### config.mk
export PLATFORM = asap7
export DESIGN_NAME = bus_arbiter
export DESIGN_NICKNAME = d
export VERILOG_FILES = /design/src/rtl/bus_arbiter.sv
export SDC_FILE = /design/constraint.sdc
export NUM_CORES = 1
export LEC_CHECK = 0
export BUFFER_PORTS_ARGS = -buffer_cell BUFx4_ASAP7_75t_R
export CORE_MARGIN = 2
export CORE_UTILIZATION = 46
export CORNER = BC
export CTS_CLUSTER_SIZE = 10
export DETAILED_ROUTE_END_ITERATION = 7
export GPL_ROUTABILITY_DRIVEN = 1
export PLACE_DENSITY = 0.83
export SLEW_MARGIN = 25
export SYNTH_ARGS = -nofsm -noshare
export SYNTH_HDL_FRONTEND = slang
export SYNTH_SLANG_ARGS = --single-unit
### constraint.sdc
# times in ps, capacitances in fF
create_clock -name clk -period 408 [get_ports clk]
set_input_delay 20.4 -clock clk [delete_from_list [all_inputs] [get_ports clk]]
set_output_delay 20.4 -clock clk [all_outputs]
set_load 0.5 [all_outputs]
### src/rtl/bus_arbiter.sv
// Two-master round-robin arbiter for the shared ROM/RAM/GPIO bus; grant one cycle after request.
// Granted master's strobes/ready are muxed combinationally; each transaction ends with a one-cycle RELEASE.
module bus_arbiter #(
  parameter int unsigned TIMEOUT = 15
) (
  input  logic       clk,
  input  logic       reset,
  input  logic       m0_read,
  input  logic       m0_write,
  input  logic [7:0] m0_address,
  input  logic [7:0] m0_data_out,
  output logic [7:0] m0_data_in,
  output logic       m0_ready,
  input  logic       m1_read,
  input  logic       m1_write,
  input  logic [7:0] m1_address,
  input  logic [7:0] m1_data_out,
  output logic [7:0] m1_data_in,
  output logic       m1_ready,
  output logic       read,
  output logic       write,
  output logic [7:0] address,
  output logic [7:0] data_out,
  input  logic [7:0] data_in,
  input  logic       ready,
  output logic [1:0] grant,
  output logic       timeout
);

  typedef enum logic [1:0] {IDLE, BUSY0, BUSY1, RELEASE} state_t;

  localparam logic [7:0] CNT_LAST = 8'(TIMEOUT - 1);

  state_t     state, state_nxt;
  logic       last_served, last_served_nxt;
  logic [7:0] wait_cnt, wait_cnt_nxt;
  logic       timeout_nxt;
  logic       m0_req, m1_req, cur_req;

  assign m0_req  = m0_read | m0_write;
  assign m1_req  = m1_read | m1_write;
  assign cur_req = (state == BUSY1) ? m1_req : m0_req;

  always_ff @(posedge clk or posedge reset) begin
    if (reset) begin
      state       <= IDLE;
      last_served <= 1'b1;
      wait_cnt    <= 8'h00;
      timeout     <= 1'b0;
      grant       <= 2'b00;
    end else begin
      state       <= state_nxt;
      last_served <= last_served_nxt;
      wait_cnt    <= wait_cnt_nxt;
      timeout     <= timeout_nxt;
      grant       <= (state_nxt == BUSY0) ? 2'b01 :
                     (state_nxt == BUSY1) ? 2'b10 : 2'b00;
    end
  end

  always_comb begin
    state_nxt       = state;
    last_served_nxt = last_served;
    wait_cnt_nxt    = wait_cnt;
    timeout_nxt     = 1'b0;
    case (state)
      IDLE: begin
        wait_cnt_nxt = 8'h00;
        if (m0_req && m1_req) state_nxt = last_served ? BUSY0 : BUSY1;
        else if (m0_req)      state_nxt = BUSY0;
        else if (m1_req)      state_nxt = BUSY1;
      end
      BUSY0, BUSY1: begin
        // Completion wins over expiry in the same cycle; withdraw never raises timeout.
        if (ready || !cur_req || wait_cnt == CNT_LAST) begin
          state_nxt       = RELEASE;
          last_served_nxt = (state == BUSY1);
          wait_cnt_nxt    = 8'h00;
          timeout_nxt     = !ready && cur_req;
        end else begin
          wait_cnt_nxt = wait_cnt + 8'd1;
        end
      end
      RELEASE: begin
        state_nxt    = IDLE;
        wait_cnt_nxt = 8'h00;
      end
      default: state_nxt = IDLE;
    endcase
  end

  always_comb begin
    read       = 1'b0;
    write      = 1'b0;
    address    = 8'h00;
    data_out   = 8'h00;
    m0_ready   = 1'b0;
    m1_ready   = 1'b0;
    m0_data_in = 8'h00;
    m1_data_in = 8'h00;
    case (state)
      BUSY0: begin
        write      = m0_write;
        read       = m0_read & ~m0_write;
        address    = m0_address;
        data_out   = m0_data_out;
        m0_ready   = ready;
        m0_data_in = data_in;
      end
      BUSY1: begin
        write      = m1_write;
        read       = m1_read & ~m1_write;
        address    = m1_address;
        data_out   = m1_data_out;
        m1_ready   = ready;
        m1_data_in = data_in;
      end
      default: ;
    endcase
  end

endmodule

## Yosys cells after proc, flatten, opt, wreduce, memory -nomap -nowiden

Cells that the tools add are included.

| cells by class | value |
|---|---|
| eq/ne operators | 6 |
| reductions and logical operators | 10 |
| $lt $le $gt $ge | 0 |
| mux-type cells | 21 |
| divide/modulo/power cells | 0 |
| $mul | 0 |
| shift operators | 0 |
| add/sub/neg operators | 1 |
| bitwise operators | 6 |

Operators with widths:

| kind | count |
|---|---|
| $pmux 8 s2 | 3 |
| $mux 8 | 3 |
| $mux 2 | 7 |
| $add 8x1->8 const B | 1 |
| $eq 8x4->1 const B | 1 |
| $eq 2x2->1 const B | 3 |
| $pmux 2 s3 | 1 |
| $mux 1 | 5 |
| $eq 2x1->1 const B | 2 |
| $pmux 1 s2 | 2 |
| $reduce_or 2->1 | 2 |
| $and 1x1->1 | 2 |
| $logic_and 1x1->1 | 2 |
| $logic_not 1->1 | 2 |
| $logic_not 2->1 | 1 |
| $logic_or 1x1->1 | 2 |
| $not 1->1 | 2 |
| $or 1x1->1 | 2 |
| $reduce_and 2->1 | 1 |

| word-level totals | value |
|---|---|
| bits in registers | 14 |
| memories kept | 0 |
| output and inout port bits | 39 |
| latch bits | 0 |
| RAM bits | 0 |
| bits in read-only memories | 0 |

## Depth between registers and ports, before layout

Gate-level depths: netlist of run 1.

| logic depth | value |
|---|---|
| word-level depth | 10 |
| mapped depth | 5 |
| gate-level depth less buffers | 4 |

## Worst setup path before layout of run 1

No wires, ideal clock.

| timing path | value |
|---|---|
| path kind | reg-to-reg |
| start | reg wait_cnt[0] |
| end | reg wait_cnt[7] |
| arrival time | 165.6 ps |
| slack | 227.6 ps |
| stages on the path, launching flop included | 5 |
| period minus slack after synthesis | 180.4 ps |
| path buffers | 0 |
| cell sequence | DFFASRHQNx1 > OR5x1 > OR3x2 > XOR2x2 > AND3x2 |

| between the ends | value |
|---|---|
| word-level cells in the longest chain between the ends | 4 |
| elaborated cells on any way between the ends | 5 |
| classes of those cells | add/sub (1); eq/ne (1); mux (2); reduce/logical (1) |

Ends and longest elaborated chain:

| item | line | source |
|---|---|---|
| from (decl) | 36 | `logic [7:0] wait_cnt, wait_cnt_nxt;` |
| from (signal assigned) | 54 | `wait_cnt <= wait_cnt_nxt;` |
| branches (longest 2 deep; another with $add 8x1->8) | n/a |  |
| $mux 8 * | 75 | `if (ready \|\| !cur_req \|\| wait_cnt == CNT_LAST) begin` |
| $pmux 8 s2 * | 66 | `case (state)` |
| via wait_cnt_nxt[7] | 36 |  |

Mark *: on every way through the listed nets, which the timed path passes.
A chain may end at the register's enable or synchronous reset.

## Final worst setup path of run 1

| timing path | value |
|---|---|
| start | reg state[0] |
| end | out read |

| between the ends | value |
|---|---|
| word-level cells in the longest chain between the ends | 2 |
| elaborated cells on any way between the ends | 3 |
| classes of those cells | eq/ne (2); mux (1) |

Ends and longest elaborated chain:

| item | line | source |
|---|---|---|
| from (decl) | 34 | `state_t state, state_nxt;` |
| from (signal assigned) | 52 | `state <= state_nxt;` |
| $eq 2x2->1 or $eq 2x1->1 (tied branches) | 101 | `case (state)` |
| $pmux 1 s2 * | 101 |  |
| to (decl) | 20 | `output logic read,` |

Mark *: on every way between the ends. The rest lies on a longest branch, timed or not.

==> results.py, run 1 <==
metrics = {
    "cells_and_area": {
        "fin_cells": 250,
        "fin_nets": 256,
        "design_area_um2": 25.8,
        "area_growth_pct": 64.0,
        "drive_gt1_share_pct": 53.8,
        "layout_commonest_cell": "BUFx4",
        "diodes": 0,
        "nFillCells": 176,
        "layout_common_cells": "BUFx4 (85), AND3x1 (24), AO22x1 (17)",
    },
    "cts": {
        "postCtsHoldBufs": 0,
        "cts_inserted_buffers": 3,
        "clock_latency_ps": 32,
        "cts_sinks": 14,
        "cts_max_level": 1,
        "postCtsSetupBuffers": 0,
        "cts_resized": 0,
        "path_clk_slew_ps": 19,
        "cts_root_buf": "BUFx2",
        "cts.path.max_buffers": 2,
        "cts_tree": "done",
    },
    "drt": {
        "first_pass_iters": 2,
        "routed_via_density": 6.15,
        "ant_nets": 0,
        "wl_per_cell_um": 2.15,
        "drcViolationCount": 0,
        "m3_length_um": 217,
        "dr.max_layer_used": "M5",
        "dr_total_vias": 1538,
        "wl_m2_um": 136,
        "initialDrtViolationCount": 11,
        "wl_um": 537,
        "wl_m4_um": 148,
    },
    "synth": {
        "synth_comb_area_leader": "simple AND/OR/NAND/NOR gates",
        "yosysSeqAreaShare_pct": 33.8,
        "yosysUniqueCellTypes": 29,
        "synth_xor_area_share_pct": 4.08,
        "yosys.area_share.simple_pct": 27.2,
        "syn_avg_cell_area_um2": 0.135,
        "netlist_area_um2": 15.7,
        "synth-compound-area-share_pct": 26.4,
        "ys_ff_latch": 14,
        "syn_inst": 116,
        "synth_fa_ha_area_share_pct": 0,
        "yosys_warnings": 1,
    },
    "sta": {
        "slew_headroom_pct": 73.3,
        "setup_viol": 0,
        "fin_skew_ps": 1.99,
        "fmax_ghz": 3.66,
        "hold_viol": 0,
        "rsz0062_at_grt": "no",
        "fin_crit_sh_pct": 66.9,
        "drv_slew": 0,
        "fin_ws_ps": 135,
        "finalSetupTns_ps": 0,
        "min_period_ps": 273,
        "worstMarginPinSlew_ps": 85.5,
    },
    "pwr": {
        "total_power_mw": 0.366,
        "p_leak_nw": 14.0,
        "vdd_drop_max_v": 0.00852,
        "power_density_mw_per_mm2": 14200,
    },
    "outcome": {
        "status": "completed",
    },
    "placement": {
        "post-dp-hpwl_um": 480,
        "dp_slack_ps": 176,
        "portBuffers": 85,
        "dpl_cell_area_um2": 25.4,
        "place_inst": 246,
        "finalWeightedCongestion": 0.561,
    },
    "flow_run": {
        "maxCapViolCount": 0,
    },
    "critical_path": {
        "critPathSlowestCell": "DFFASRHQNx1",
        "max_stage_delay_ps": 72,
        "cp-end-kind": "output pin",
        "cp_max_fo": 22,
        "arrival_ps": 253,
        "ff2ff_path_depth": 4,
        "crit_chain": "INVx1 > AND2x2 > AO33x2 > BUFx4",
        "crit_required_ps": 388,
        "crit_type": "flip-flop to output pin",
        "startpoint_type": "flip-flop",
    },
    "floorplan": {
        "design.die.area_um2": 96.9,
        "die_x_um": 9.85,
        "core_um2": 32.8,
        "dieHeight_um": 9.85,
        "row_count": 21,
        "ios": 86,
        "start_util_pct": 48.0,
    },
    "global_route": {
        "grt_max_degree": 23,
        "grt_pass1_wl_um": 805,
        "grt.overflow.total": 0,
        "grt_use_total_pct": 6.54,
        "grt_pass1_vias": 1541,
    },
    "hold_path": {
        "hold_path_class": "input port to asynchronous set/reset pin",
    },
}
==> routing by layer <==
metal / up-vias / track usage (%)
M7: - / 0
M1: 596 / -
M3: 150 / 11.4
M2: 759 / 8.78
M5: 0 / 3.27
M6: 0 / 0
M4: 33 / 9.69
==> power by group <==
part / switching, mW / internal (mW) / leakage (nW)
clock network: 0.0172 / 0.0209 / 0.283
registers: 0.0226 / 0.0558 / 1.48
logic: 0.0957 / 0.153 / 12.2
total: 0.136 / 0.230 / 14.0
==> sequential cells by signal (all words and copies together), names as in the netlist <==
name	flops
grant	2
last_served	1
wait_cnt	8
timeout	1
state	2
==> synthesized netlist by cell type (all sizes together) <==
| master | number | share of area, % |
|---|---|---|
| OA21 | 3 | 1.9 |
| AO22 | 17 | 14 |
| AND2 | 2 | 1.1 |
| OAI21 | 5 | 3.7 |
| DFFASRHQN | 14 | 34 |
| OA211 | 1 | 0.74 |
| AOI21 | 1 | 0.74 |
| INV | 11 | 3.2 |
| AND3 | 25 | 14 |
| OR3 | 4 | 2.3 |
| NOR2 | 4 | 2.2 |
| OR2 | 1 | 0.56 |
| BUF | 10 | 5.1 |
| AND4 | 5 | 3.6 |
| OR4 | 1 | 0.74 |
| OR5 | 1 | 0.74 |
| AO211 | 1 | 1.5 |
| TIEHI | 1 | 0.28 |
| AO21 | 1 | 0.56 |
| NOR3 | 1 | 1.9 |
| AO32 | 1 | 0.74 |
| AO33 | 1 | 0.93 |
| XOR2 | 4 | 4.1 |
| OA31 | 1 | 1.4 |
==> path summary, 6_finish.rpt <==
check	from	end	slack (ps)
worst max-delay path	state[0]	read	135
worst min-delay path	reset	timeout	11
worst max register to register	state[0]	wait_cnt[2]	170
worst min register to register	wait_cnt[6]	wait_cnt[6]	53
max in group asynchronous	reset	last_served	359
min in group clk	ready	timeout	14
==> stage by stage <==
stage          hold WS [ps]  utilization [%]
5_1_grt                10.6             78.7
2_1_floorplan          24.9                -
3_5_place_dp           46.9             77.5
6_report               10.5             78.7
3_3_place_gp           46.0             77.5
4_1_cts                11.1             78.7
==> critical path, delay by kind of cell (launching register included) <==
kind	cells	cell delay, ps
AND/OR/NAND/NOR	1	44
AO/OA/AOI/OAI	1	36
flip-flops	1	72
buffers and inverters	2	64
==> cell type report <==
type                       instances  area, um^2  area share (%)
clock buffer                       4       0.394            1.53
tie                               14       0.612            2.38
multi-input combinational         80        9.07            35.2
tap                               42        1.22            4.75
timing repair buffer              85        8.68            33.7
sequential                        14        5.31            20.6
inverter                          11       0.496            1.92
==> logic make-up after synthesis <==
logic type	after synthesis
and+or+nand+nor	44
AOI/OAI and AO/OA	32
xor gates and xnor gates	4
buffers and inverters	21
other	1
DFF	14
Power figures use the tool's default switching activity.
==> run 2, diff against run 1 <==
--- a/config.mk
+++ b/config.mk
@@ -7,12 +7,12 @@
 export LEC_CHECK = 0
 export BUFFER_PORTS_ARGS = -buffer_cell BUFx4_ASAP7_75t_R
 export CORE_MARGIN = 2
-export CORE_UTILIZATION = 46
+export CORE_UTILIZATION = 39
 export CORNER = BC
 export CTS_CLUSTER_SIZE = 10
 export DETAILED_ROUTE_END_ITERATION = 7
 export GPL_ROUTABILITY_DRIVEN = 1
-export PLACE_DENSITY = 0.83
+export PLACE_DENSITY = 0.75
 export SLEW_MARGIN = 25
 export SYNTH_ARGS = -nofsm -noshare
 export SYNTH_HDL_FRONTEND = slang
==> constraint.sdc (replaced) <==
# times in ps, capacitances in fF
create_clock -name clk -period 233 [get_ports clk]
set_input_delay 11.65 -clock clk [delete_from_list [all_inputs] [get_ports clk]]
set_output_delay 11.65 -clock clk [all_outputs]
set_load 0.5 [all_outputs]
==> run 2 against run 1 <==
  * Worst setup slack worse by 120 ps
  * Final cell count up 2.0%
  * Clock-buffer cell count unchanged
  * Die area up 10%
  * Combinational power up 85%
  * Flip-flop and latch count unchanged
==> results.py, run 2 (synthesis results as in run 1) <==
metrics = {
    "outcome": {
        "status": "completed",
    },
    "sta": {
        "worstMarginPinSlew_ps": 82.9,
        "fin_skew_ps": 2.46,
        "hold_viol": 0,
        "finalSetupTns_ps": 0,
        "fin_ws_ps": 16.3,
        "setup_viol": 0,
        "rsz0062_at_grt": "no",
        "drv_slew": 0,
        "fin_crit_sh_pct": 93.0,
        "min_period_ps": 217,
        "slew_headroom_pct": 74.1,
        "fmax_ghz": 4.61,
        "holdWs_ps": 1.98,
    },
    "placement": {
        "finalWeightedCongestion": 0.546,
        "post-dp-hpwl_um": 468,
        "portBuffers": 85,
        "dpl_cell_area_um2": 25.7,
        "place_inst": 251,
        "dp_slack_ps": 41.5,
    },
    "cells_and_area": {
        "layout_common_cells": "BUFx4 (85), AND3x1 (24), AO22x1 (17)",
        "layout_commonest_cell": "BUFx4",
        "fin_cells": 255,
        "reg_top3": "wait_cnt x8, grant x2, state x2",
        "design_area_um2": 26.1,
        "diodes": 0,
        "fin_nets": 259,
        "largest_reg_flops": 8,
        "utilization_pct": 70.1,
        "drive_gt1_share_pct": 54.5,
        "area.sequential_um2": 5.31,
        "multi_input_area_um2": 9.07,
        "nFillCells": 202,
        "top_register": "wait_cnt",
        "area_growth_pct": 66.1,
    },
    "floorplan": {
        "row_count": 22,
        "design.die.area_um2": 107,
        "die_x_um": 10.3,
        "start_util_pct": 42.2,
        "core_um2": 37.2,
        "ios": 86,
        "dieHeight_um": 10.3,
    },
    "drt": {
        "m3_length_um": 207,
        "wl_m2_um": 158,
        "initialDrtViolationCount": 3,
        "dr_total_vias": 1534,
        "routed_via_density": 6.02,
        "drcViolationCount": 0,
        "wl_um": 521,
        "ant_nets": 0,
        "wl_per_cell_um": 2.04,
        "first_pass_iters": 2,
        "wl_m4_um": 127,
    },
    "critical_path": {
        "critPathSlowestCell": "DFFASRHQNx1",
        "startpoint_type": "flip-flop",
        "ff2ff_path_depth": 4,
        "cp_max_fo": 22,
        "cp-end-kind": "output pin",
        "critPathBufInv": 1,
        "critPathLaunch": "state[1]",
        "timing.critical_path.to": "read",
        "path_delay_family": "flip-flops",
        "arrival_ps": 205,
        "crit_required_ps": 221,
        "crit_chain": "AND2x2 > AO33x2 > BUFx4",
        "worst-path-stages": 3,
        "max_stage_delay_ps": 73,
        "r2r-end": "wait_cnt[2]",
        "timing.rr.start": "state[1]",
        "crit_type": "flip-flop to output pin",
        "timing.reg2reg.setup_slack_ps": 38,
    },
    "cts": {
        "cts.path.max_buffers": 2,
        "cts_max_level": 1,
        "cts_resized": 0,
        "cts_tree": "done",
        "postCtsSetupBuffers": 0,
        "path_clk_slew_ps": 18,
        "cts_inserted_buffers": 3,
        "clock_latency_ps": 31,
        "cts_sinks": 14,
        "cts_root_buf": "BUFx2",
        "postCtsHoldBufs": 0,
    },
    "hold_path": {
        "hold_path_class": "input port to asynchronous set/reset pin",
    },
    "flow_run": {
        "maxCapViolCount": 0,
    },
    "global_route": {
        "grt.overflow.total": 0,
        "grt_max_degree": 23,
        "grt_use_total_pct": 5.87,
        "grt_pass1_wl_um": 811,
        "grt_pass1_vias": 1522,
    },
    "pwr": {
        "vdd_drop_max_v": 0.00641,
        "total_power_mw": 0.651,
        "p_leak_nw": 14.2,
        "power_density_mw_per_mm2": 24900,
    },
}
==> run 2: changes by cell type in the layout (fill, tap and decap cells not counted), sizes merged <==
| cell | before | now |
|---|---|---|
| BUF | 89 | 92 |
==> run 2: power breakdown <==
part	total [mW]	switching (mW)	leakage (nW)	internal (mW)
clock	0.0651	0.0286	0.283	0.0365
sequential	0.125	0.0276	1.48	0.0977
combinational	0.460	0.180	12.4	0.280
==> run 2: per-layer routing <==
metal / vias up / track usage, % / share of wire (%)
M1: 602 / - / -
M2: 751 / 9.71 / 30
M3: 142 / 9.53 / 40
M4: 39 / 7.83 / 24
M5: 0 / 2.50 / 5.4
M6: 0 / 0 / 0
M7: - / 0 / 0
==> run 2: worst min-delay path by stage <==
stage	startpoint	to	depth (start not counted)
3_3_place_gp	reset	grant[1]	2
4_1_cts	reset	state[1]	2
6_report	reset	state[1]	2
3_5_place_dp	reset	state[1]	2
5_1_grt	reset	grant[1]	2
2_1_floorplan	reset	grant[0]	1
==> run 2: final cells by class <==
type                       instances  share of cell area [%]
clock buffer                       4                    1.51
inverter                          11                    1.90
multi-input combinational         80                    34.7
sequential                        14                    20.3
tap                               44                    4.92
tie                               14                    2.35
timing repair buffer              88                    34.2
==> run 2: worst register-to-register path, delay by kind of cell (launching register included) <==
| family | cells | stage delay, ps |
|---|---|---|
| compound gates | 1 | 34 |
| buf+inv | 1 | 16 |
| flops | 1 | 73 |
| simple gates | 2 | 60 |
==> run 3, diff against run 2 <==
--- a/config.mk
+++ b/config.mk
@@ -7,12 +7,12 @@
 export LEC_CHECK = 0
 export BUFFER_PORTS_ARGS = -buffer_cell BUFx4_ASAP7_75t_R
 export CORE_MARGIN = 2
-export CORE_UTILIZATION = 39
+export CORE_UTILIZATION = 46
 export CORNER = BC
 export CTS_CLUSTER_SIZE = 10
 export DETAILED_ROUTE_END_ITERATION = 7
 export GPL_ROUTABILITY_DRIVEN = 1
-export PLACE_DENSITY = 0.75
+export PLACE_DENSITY = 0.83
 export SLEW_MARGIN = 25
 export SYNTH_ARGS = -nofsm -noshare
 export SYNTH_HDL_FRONTEND = slang
==> constraint.sdc (replaced) <==
# times in ps, capacitances in fF
create_clock -name clk -period 250 [get_ports clk]
set_input_delay 12.5 -clock clk [delete_from_list [all_inputs] [get_ports clk]]
set_output_delay 12.5 -clock clk [all_outputs]
set_load 0.5 [all_outputs]
==> run 3 against run 2 <==
  * Critical path depth is 1 higher
  * Combinational power is 5.7% lower
  * Die area is 9.5% lower
  * Non-clock buffer count is 1 lower
  * Via count hardly changed
  * Critical endpoint unchanged
==> results.py, run 3 (synthesis results as in run 1) <==
metrics = {
    "outcome": {
        "status": "completed",
    },
    "pwr": {
        "netSwitchingFraction_pct": 36.5,
        "clockPowerShare_pct": 10.2,
        "power_density_mw_per_mm2": 23200,
        "p_leak_nw": 14.1,
        "p_sw_mw": 0.220,
        "vdd_drop_max_v": 0.0170,
        "combPwrFrac_pct": 72.2,
        "power.internal_mw": 0.382,
        "seqPwrFrac_pct": 17.6,
    },
    "placement": {
        "post-dp-hpwl_um": 468,
        "dp_slack_ps": 64.2,
        "finalWeightedCongestion": 0.562,
        "portBuffers": 85,
        "dpl_cell_area_um2": 25.6,
    },
    "sta": {
        "finalSetupTns_ps": 0,
        "setup_viol": 0,
        "slew_headroom_pct": 73.4,
        "fmax_ghz": 4.67,
        "drv_slew": 0,
        "hold_viol": 0,
        "min_period_ps": 214,
        "rsz0062_at_grt": "no",
        "holdWs_ps": 2.42,
        "fin_skew_ps": 1.90,
        "worstMarginPinSlew_ps": 85.2,
        "fin_ws_ps": 35.9,
        "fin_crit_sh_pct": 85.7,
    },
    "drt": {
        "wl_um": 524,
        "wl_per_cell_um": 2.08,
        "initialDrtViolationCount": 28,
        "dr_total_vias": 1535,
        "ant_nets": 0,
        "first_pass_iters": 2,
        "drcViolationCount": 0,
        "routed_via_density": 6.09,
    },
    "cts": {
        "postCtsSetupBuffers": 0,
        "postCtsHoldBufs": 0,
        "cts_inserted_buffers": 3,
        "cts_max_level": 1,
        "cts_root_buf": "BUFx2",
        "cts_resized": 0,
        "cts_tree": "done",
        "path_clk_slew_ps": 18,
        "cts_sinks": 14,
        "cts.path.max_buffers": 2,
        "clock_latency_ps": 31,
    },
    "critical_path": {
        "critPathSlowestCell": "DFFASRHQNx1",
        "crit_required_ps": 238,
        "timing.rr.start": "state[0]",
        "crit_chain": "INVx1 > AND2x2 > AO33x2 > BUFx4",
        "r2r-end": "wait_cnt[6]",
        "timing.reg2reg.setup_slack_ps": 59,
        "startpoint_type": "flip-flop",
        "crit_type": "flip-flop to output pin",
        "critPathBufInv": 2,
        "cp-end-kind": "output pin",
        "ff2ff_path_depth": 4,
        "max_stage_delay_ps": 44,
        "path_delay_family": "buffers and inverters",
        "arrival_ps": 202,
        "cp_max_fo": 22,
    },
    "cells_and_area": {
        "layout_common_cells": "BUFx4 (85), AND3x1 (24), AO22x1 (17)",
        "diodes": 0,
        "largest_reg_flops": 8,
        "layout_commonest_cell": "BUFx4",
        "utilization_pct": 79.2,
        "area.sequential_um2": 5.31,
        "drive_gt1_share_pct": 54.3,
        "nFillCells": 172,
        "top_register": "wait_cnt",
        "fin_nets": 258,
        "multi_input_area_um2": 9.07,
        "area_growth_pct": 65.1,
        "design_area_um2": 26.0,
        "reg_top3": "wait_cnt x8, grant x2, state x2",
    },
    "floorplan": {
        "core_um2": 32.8,
        "start_util_pct": 48.0,
        "die_x_um": 9.85,
        "row_count": 21,
        "design.die.area_um2": 96.9,
        "dieHeight_um": 9.85,
        "ios": 86,
    },
    "global_route": {
        "grt_use_total_pct": 6.56,
        "grt.overflow.total": 0,
        "grt_pass1_wl_um": 804,
        "grt_max_degree": 23,
        "grt_pass1_vias": 1524,
    },
    "hold_path": {
        "hold_path_class": "input port to asynchronous set/reset pin",
    },
    "flow_run": {
        "maxCapViolCount": 0,
    },
}
run 3: cell count changes in the layout (fill, tap and decap cells not counted), sizes merged:
cell	before	now
BUF	92	91
run 3: stage by stage:
step / power (mW) / instances
floorplan: 0.348 / 129
global placement: 0.541 / 248
detailed placement: 0.545 / 248
CTS: 0.606 / 252
global route: 0.628 / 252
finish: 0.602 / 252
run 3: worst register-to-register path: cells and delay by family (launching register included):
kind / cells / stage delay, ps
simple gates: 2 / 67
flops: 1 / 44
buf+inv: 1 / 34
compound gates: 1 / 33
run 3: worst max-delay path by stage:
| stage | startpoint | end | cells past startpoint |
|---|---|---|---|
| after CTS | state[0] | read | 4 |
| after floorplan | wait_cnt[0] | wait_cnt[7] | 4 |
| final | state[0] | read | 4 |
| after detailed placement | state[0] | wait_cnt[2] | 4 |
| after global routing | state[0] | read | 4 |
| after global placement | state[0] | wait_cnt[6] | 4 |
run 3: metal layers:
layer / wire (um) / share of wire [%] / GRT usage, % / up-vias
M4: 139 / 27 / 9.28 / 40
M5: 37 / 7.1 / 3.57 / 0
M3: 201 / 38 / 10.3 / 138
M7: 0 / 0 / 0 / -
M2: 144 / 27 / 10.2 / 757
M6: 0 / 0 / 0 / 0
M1: - / - / - / 600
run 3: area by class of cell:
cell class / count / area share (%)
sequential: 14 / 20.4
inverter: 11 / 1.91
multi-input combinational: 80 / 34.9
clock buffer: 4 / 1.52
timing repair buffer: 87 / 34.1
tap: 42 / 4.72
tie: 14 / 2.36
run 3: power groups by stage:
| stage | registers, mW | logic [mW] | clock network (mW) |
|---|---|---|---|
| 6_report | 0.106 | 0.434 | 0.0613 |
| 5_1_grt | 0.107 | 0.457 | 0.0646 |
| 4_1_cts | 0.106 | 0.438 | 0.0617 |
| 3_5_place_dp | 0.108 | 0.437 | 0 |
| 3_3_place_gp | 0.108 | 0.434 | 0 |
| 2_1_floorplan | 0.111 | 0.237 | 0 |
